[src/rtl/int_trap_ctrl.sv]
// Interrupt / trap controller.
// Edge-detects four level interrupt lines and a single-cycle trap pulse into pending bits.
// It arbitrates at instruction boundaries (trap > irq0 > irq1 > irq2 > irq3) and presents a
// frozen vector to the CPU until it is acknowledged. While a handler runs it masks nesting
// by clearing GIE, and restores GIE on return. Each entry and return drives a one-cycle
// status-bit write.
//
// Ports:
//   clk         rising-edge clock
//   reset_      synchronous active-low reset
//   irq[3:0]    level interrupt sources; a rising edge marks a source pending
//   trap        non-maskable trap request pulse
//   cfg_wr      config write enable; cfg_wdata = {GIE, 3'bx, MASK}
//   instr_done  CPU is at an instruction boundary
//   int_ack     CPU accepted int_vec
//   reti        CPU is returning from the handler
//   int_req     interrupt request to the CPU
//   int_vec     handler address, valid while int_req = 1
//   I_TRP       value for status bit 4
//   I_TRP_en    write strobe for status bit 4
//   cfg_rdata   {GIE, 3'b000, MASK}
//   pending     {trap_pend, irq_pend[3:0]}
module int_trap_ctrl (
  input  logic       clk,
  input  logic       reset_,
  input  logic [3:0] irq,
  input  logic       trap,
  input  logic       cfg_wr,
  input  logic [7:0] cfg_wdata,
  input  logic       instr_done,
  input  logic       int_ack,
  input  logic       reti,
  output logic       int_req,
  output logic [7:0] int_vec,
  output logic       I_TRP,
  output logic       I_TRP_en,
  output logic [7:0] cfg_rdata,
  output logic [4:0] pending
);

  typedef enum logic [1:0] {StIdle, StReq, StService} state_e;

  localparam logic [2:0] SelTrap = 3'd4;

  state_e     state_q, state_d;
  logic [3:0] irq_pend_q, irq_pend_d;
  logic       trap_pend_q, trap_pend_d;
  logic       gie_q, gie_d;
  logic       gie_saved_q, gie_saved_d;
  logic [3:0] mask_q, mask_d;
  logic [2:0] sel_q, sel_d;       // SelTrap or irq index
  logic [3:0] irq_hist_q;
  logic       hist_vld_q;         // low for the first cycle after reset
  logic       trp_en_q, trp_en_d;
  logic       trp_q, trp_d;

  logic [3:0] irq_rise;
  logic [3:0] irq_elig;
  logic       any_elig;
  logic [2:0] sel_pick;

  // Without valid history, lines already high at reset release must not count as edges.
  assign irq_rise = hist_vld_q ? (irq & ~irq_hist_q) : 4'b0000;
  assign irq_elig = {4{gie_q}} & irq_pend_q & mask_q;
  assign any_elig = trap_pend_q | (|irq_elig);

  always_comb begin
    sel_pick = 3'd3;
    if (trap_pend_q)      sel_pick = SelTrap;
    else if (irq_elig[0]) sel_pick = 3'd0;
    else if (irq_elig[1]) sel_pick = 3'd1;
    else if (irq_elig[2]) sel_pick = 3'd2;
  end

  always_comb begin
    state_d     = state_q;
    irq_pend_d  = irq_pend_q;
    trap_pend_d = trap_pend_q;
    gie_d       = gie_q;
    gie_saved_d = gie_saved_q;
    mask_d      = mask_q;
    sel_d       = sel_q;
    trp_en_d    = 1'b0;
    trp_d       = 1'b0;

    if (cfg_wr) begin
      gie_d  = cfg_wdata[7];
      mask_d = cfg_wdata[3:0];
    end

    unique case (state_q)
      StIdle: begin
        if (instr_done && any_elig) begin
          state_d = StReq;
          sel_d   = sel_pick;
        end
      end
      StReq: begin
        if (int_ack) begin
          state_d = StService;
          if (sel_q == SelTrap) trap_pend_d = 1'b0;
          else                  irq_pend_d[sel_q[1:0]] = 1'b0;
          // Ack overrides a coincident GIE write; the saved copy is the pre-write value.
          gie_saved_d = gie_q;
          gie_d       = 1'b0;
          trp_en_d    = 1'b1;
          trp_d       = 1'b1;
        end
      end
      StService: begin
        if (reti) begin
          state_d  = StIdle;
          gie_d    = gie_saved_q;
          trp_en_d = 1'b1;
        end
      end
      default: state_d = StIdle;
    endcase

    // Sets are merged last so a coincident clear of the same bit loses.
    irq_pend_d  = irq_pend_d | irq_rise;
    trap_pend_d = trap_pend_d | trap;
  end

  always_ff @(posedge clk) begin
    if (!reset_) begin
      state_q     <= StIdle;
      irq_pend_q  <= 4'b0000;
      trap_pend_q <= 1'b0;
      gie_q       <= 1'b0;
      gie_saved_q <= 1'b0;
      mask_q      <= 4'b0000;
      sel_q       <= 3'd0;
      irq_hist_q  <= 4'b0000;
      hist_vld_q  <= 1'b0;
      trp_en_q    <= 1'b0;
      trp_q       <= 1'b0;
    end else begin
      state_q     <= state_d;
      irq_pend_q  <= irq_pend_d;
      trap_pend_q <= trap_pend_d;
      gie_q       <= gie_d;
      gie_saved_q <= gie_saved_d;
      mask_q      <= mask_d;
      sel_q       <= sel_d;
      irq_hist_q  <= irq;
      hist_vld_q  <= 1'b1;
      trp_en_q    <= trp_en_d;
      trp_q       <= trp_d;
    end
  end

  always_comb begin
    int_req = 1'b0;
    int_vec = 8'h00;
    if (state_q == StReq) begin
      int_req = 1'b1;
      int_vec = (sel_q == SelTrap) ? 8'hF8 : (8'hF0 + {4'b0000, sel_q[1:0], 1'b0});
    end
  end

  assign I_TRP     = trp_q;
  assign I_TRP_en  = trp_en_q;
  assign cfg_rdata = {gie_q, 3'b000, mask_q};
  assign pending   = {trap_pend_q, irq_pend_q};

endmodule

[config.mk]
export PLATFORM = ihp-sg13g2
export DESIGN_NAME = int_trap_ctrl
export DESIGN_NICKNAME = d
export VERILOG_FILES = /design/src/rtl/int_trap_ctrl.sv
export SDC_FILE = /design/constraint.sdc
export NUM_CORES = 1
export LEC_CHECK = 0
export ABC_AREA = 1
export BUFFER_PORTS_ARGS = -buffer_cell sg13g2_buf_2
export CELL_PAD_IN_SITES_DETAIL_PLACEMENT = 2
export CELL_PAD_IN_SITES_GLOBAL_PLACEMENT = 2
export CORE_MARGIN = 35
export CORE_UTILIZATION = 27
export DETAILED_ROUTE_END_ITERATION = 10
export MAX_ROUTING_LAYER = Metal4
export PLACE_DENSITY_LB_ADDON = 0.3
export SYNTH_ARGS = -nofsm -noshare
export SYNTH_HDL_FRONTEND = slang
export SYNTH_SLANG_ARGS = --single-unit
[constraint.sdc]
create_clock -name clk -period 0.8 [get_ports clk]
set_input_delay 0.16 -clock clk [delete_from_list [all_inputs] [get_ports clk]]
set_output_delay 0.16 -clock clk [all_outputs]
set_load 0.03 [all_outputs]
==> flow_summary.ini <==
[place]
hpwl_microns = 4728
placedInstanceArea_sq_um = 2562
gp_congestion = 0.6750
dp_cells = 197
portBuffers = 35

[global_routing]
grt_usage = 0.04458
grt_pass1_wl_microns = 8402
grt_overflow = 0
antenna_found_initial = 0
first_global_vias = 1172
grt_max_degree = 9

[clock_network]
cts_made_buffers = 5
clkSinkCount = 23
cts_tree = built
cts.htree.levels = 2
cts_root_buf = buf_4
clk_pin_slew_ns = 0.05
insertion_delay_ns = 0.19
cts.path.max_buffers = 2

[synthesis]
synth_seq_area_share = 0.5625
synth-seq-cells = 23
synthCells = 130
synth.distinct_cells = 19
yosysWarnings = 1
syn_area_per_cell_sq_um = 15.41
synth_area_sq_um = 2003

[timing]
worstMarginPinSlew_ns = 0.1858
slew_violations = 0
rsz0062_at_grt = true
slew_headroom = 0.9259
fin_crit_ns = 0.9196
setup_viol = 23
layout_setup_ws_ns = -0.1196
finalCritPeriodShare = 1.150
drv_fanout = 0
clock.fmax_ghz = 1.087
finalHoldViolCount = 0
finClkSkew_ns = 0.003680

[final_layout]
final_cell_mix = 28 x buf_2, 23 x tiehi, 23 x buf_1, 16 x inv_1, 15 x dfrbpq_1
syn2layout_area_growth_pct = 54.53
seq_area_sq_um = 1141
nets = 231
final_common_cell = buf_2
multi_input_area_sq_um = 702.2
finish.instance_area_sq_um = 3095
n_antenna_cell = 0
fillers = 485
final_cells = 213
post_route_cells_drive_above_1_share = 0.3568

[setup_path]
cp_cell_sequence = inv_4 -> nand2_2 -> buf_1 -> nor2_2 -> nand2_2 -> o21ai_1 -> a21oi_1
start_kind = flip-flop
path_class = flip-flop to flip-flop
crit_path_end_kind = flip-flop
cp_slowest_cell = dfrbpq_2
cpMostUsedCell = nand2_2
rrSetupSlack_ns = -0.12
crit_arrival_ns = 0.99
crit_path_max_incr_delay_ns = 0.20
worst-path-max-fanout = 4
required_ns = 0.87
reg2regPathDepth = 7
r2r_start = state_q[1]$_SDFFE_PN0P_
timing.rr.end = irq_pend_q[3]$_SDFF_PN0_

[floorplanning]
boundaryPins = 43
die_area_sq_um = 24380
die_height_microns = 156.1
nWellTaps = 0
start_util = 0.2803
dieWidth_microns = 156.1
core_area_sq_um = 7145
rows = 22

[outcome]
violations = negative setup slack
status = finished with violations

[pwr]
p_leak_nw = 269.2
power_switching_uw = 485.5
power.clock.fraction = 0.206
p_sw_frac = 0.1916
p_per_area_nw_per_um2 = 818.9
pwr-share-seq = 0.650
p_int_mw = 2.049
ir_drop_v = 0.006155
combinationalPowerShare = 0.144

[job]
max_cap_viol_count = 0

[min_path]
hold_end = irq_hist_q[1]$_SDFF_PN0_
hold_path.class = input port to flip-flop
hold_path.startpoint = irq[1]
holdPathStages = 3

[detailed_routing]
wl_metal4_microns = 37
via_per_inst = 4.803
detail-route-antenna-nets = 0
route.detailed.drc = 0
wl_per_cell_microns = 27.41
route.vias.total = 1023
wl_metal3_microns = 2482
first_pass_iters = 4
routed_wl_microns = 5838
wl_metal2_microns = 3318
initialDrtViolationCount = 43
stage by stage:
step	hold WS, ns	util	setup TNS, ns	worst slack [ns]	total power [mW]
3_3_place_gp	0.3020	0.3586	-0.07224	-0.02243	1.922
3_5_place_dp	0.3071	0.3586	-0.2921	-0.06822	1.934
4_1_cts	0.1081	0.4099	-1.491	-0.1122	2.518
5_1_grt	0.1095	0.4332	-3.100	-0.1879	2.630
2_1_floorplan	0.1922	-	0	0.006528	1.818
6_report	0.1150	0.4332	-1.757	-0.1196	2.535
what timing repair did:
action / in CTS / in global routing
setup endpoints to repair: 19 / 26
hold buffers: 0 / 0
pin swaps: 5 / 1
setup buffers: 8 / 0
gates resized for setup: 38 / 17
synth_stat cells:
cell type | count | area (sq um)
nand3_1 | 13 | 117.9
inv_1 | 18 | 97.98
buf_1 | 11 | 79.83
nor2b_1 | 2 | 18.14
dfrbpq_1 | 23 | 1127
tielo | 1 | 7.258
nand3b_1 | 3 | 38.10
o21ai_1 | 11 | 99.79
nor2_2 | 1 | 10.89
tiehi | 1 | 7.258
nand2_1 | 14 | 101.6
nand2_2 | 3 | 32.66
nand2b_1 | 2 | 18.14
a221oi_1 | 1 | 14.52
buf_2 | 1 | 9.072
nor2_1 | 8 | 58.06
nor3_2 | 1 | 16.33
a21oi_1 | 14 | 127.0
inv_4 | 2 | 21.77
cell type report:
class	count	share of cell area
clock buffers	7	0.02814
inverters	20	0.05158
repair buffers	62	0.2597
multi-input cells	73	0.2268
clock inverters	1	0.001758
flip-flops and latches	23	0.3687
tie cells	27	0.06331
metal layers:
layer | vias up | global-route usage | part of all wire
Metal4 | 0 | 0 | 0.0063
Metal5 | - | - | 0
Metal2 | 448 | 0.08220 | 0.57
Metal1 | 565 | - | -
Metal3 | 10 | 0.05007 | 0.43
power groups by stage:
stage,clock (mW),combinational [mW],sequential (mW)
floorplan,0,0.135,1.68
global placement,0,0.261,1.66
detailed placement,0,0.270,1.66
CTS,0.549,0.322,1.65
global route,0.583,0.398,1.65
finish,0.523,0.364,1.65
cell families after synthesis:
| logic type | Yosys count | synth area share |
|---|---|---|
| simple gates | 47 | 0.2056 |
| buf+inv | 32 | 0.1042 |
| compound gates | 26 | 0.1205 |
| flops | 23 | 0.5625 |
| other cells | 2 | 0.007246 |
critical path: cells and delay by family (launching register included):
family                 cells  cell delay [ns]
buffers and inverters      2             0.11
DFF                        1             0.20
AOI/OAI and AO/OA          2             0.20
and+or+nand+nor            3             0.28
sequential cells by signal, summed over array words and instances (netlist names):
register / flops
gie_saved_q: 1
mask_q: 4
irq_hist_q: 4
sel_q: 3
gie_q: 1
hist_vld_q: 1
I_TRP_en: 1
state_q: 2
irq_pend_q: 4
trap_pend_q: 1
I_TRP: 1
how the worst max path moves through the flow:
stage | start | endpoint | slack (ns)
2_1_floorplan | mask_q[1]$_SDFFE_PN0P_ | sel_q[0]$_SDFFE_PN0P_ | 0.007
3_3_place_gp | instr_done | sel_q[0]$_SDFFE_PN0P_ | -0.02
3_5_place_dp | instr_done | sel_q[0]$_SDFFE_PN0P_ | -0.07
4_1_cts | state_q[1]$_SDFFE_PN0P_ | irq_pend_q[3]$_SDFF_PN0_ | -0.11
5_1_grt | state_q[1]$_SDFFE_PN0P_ | irq_pend_q[3]$_SDFF_PN0_ | -0.19
6_report | state_q[1]$_SDFFE_PN0P_ | irq_pend_q[3]$_SDFF_PN0_ | -0.12
No activity file was read; power rests on OpenSTA's default activity.
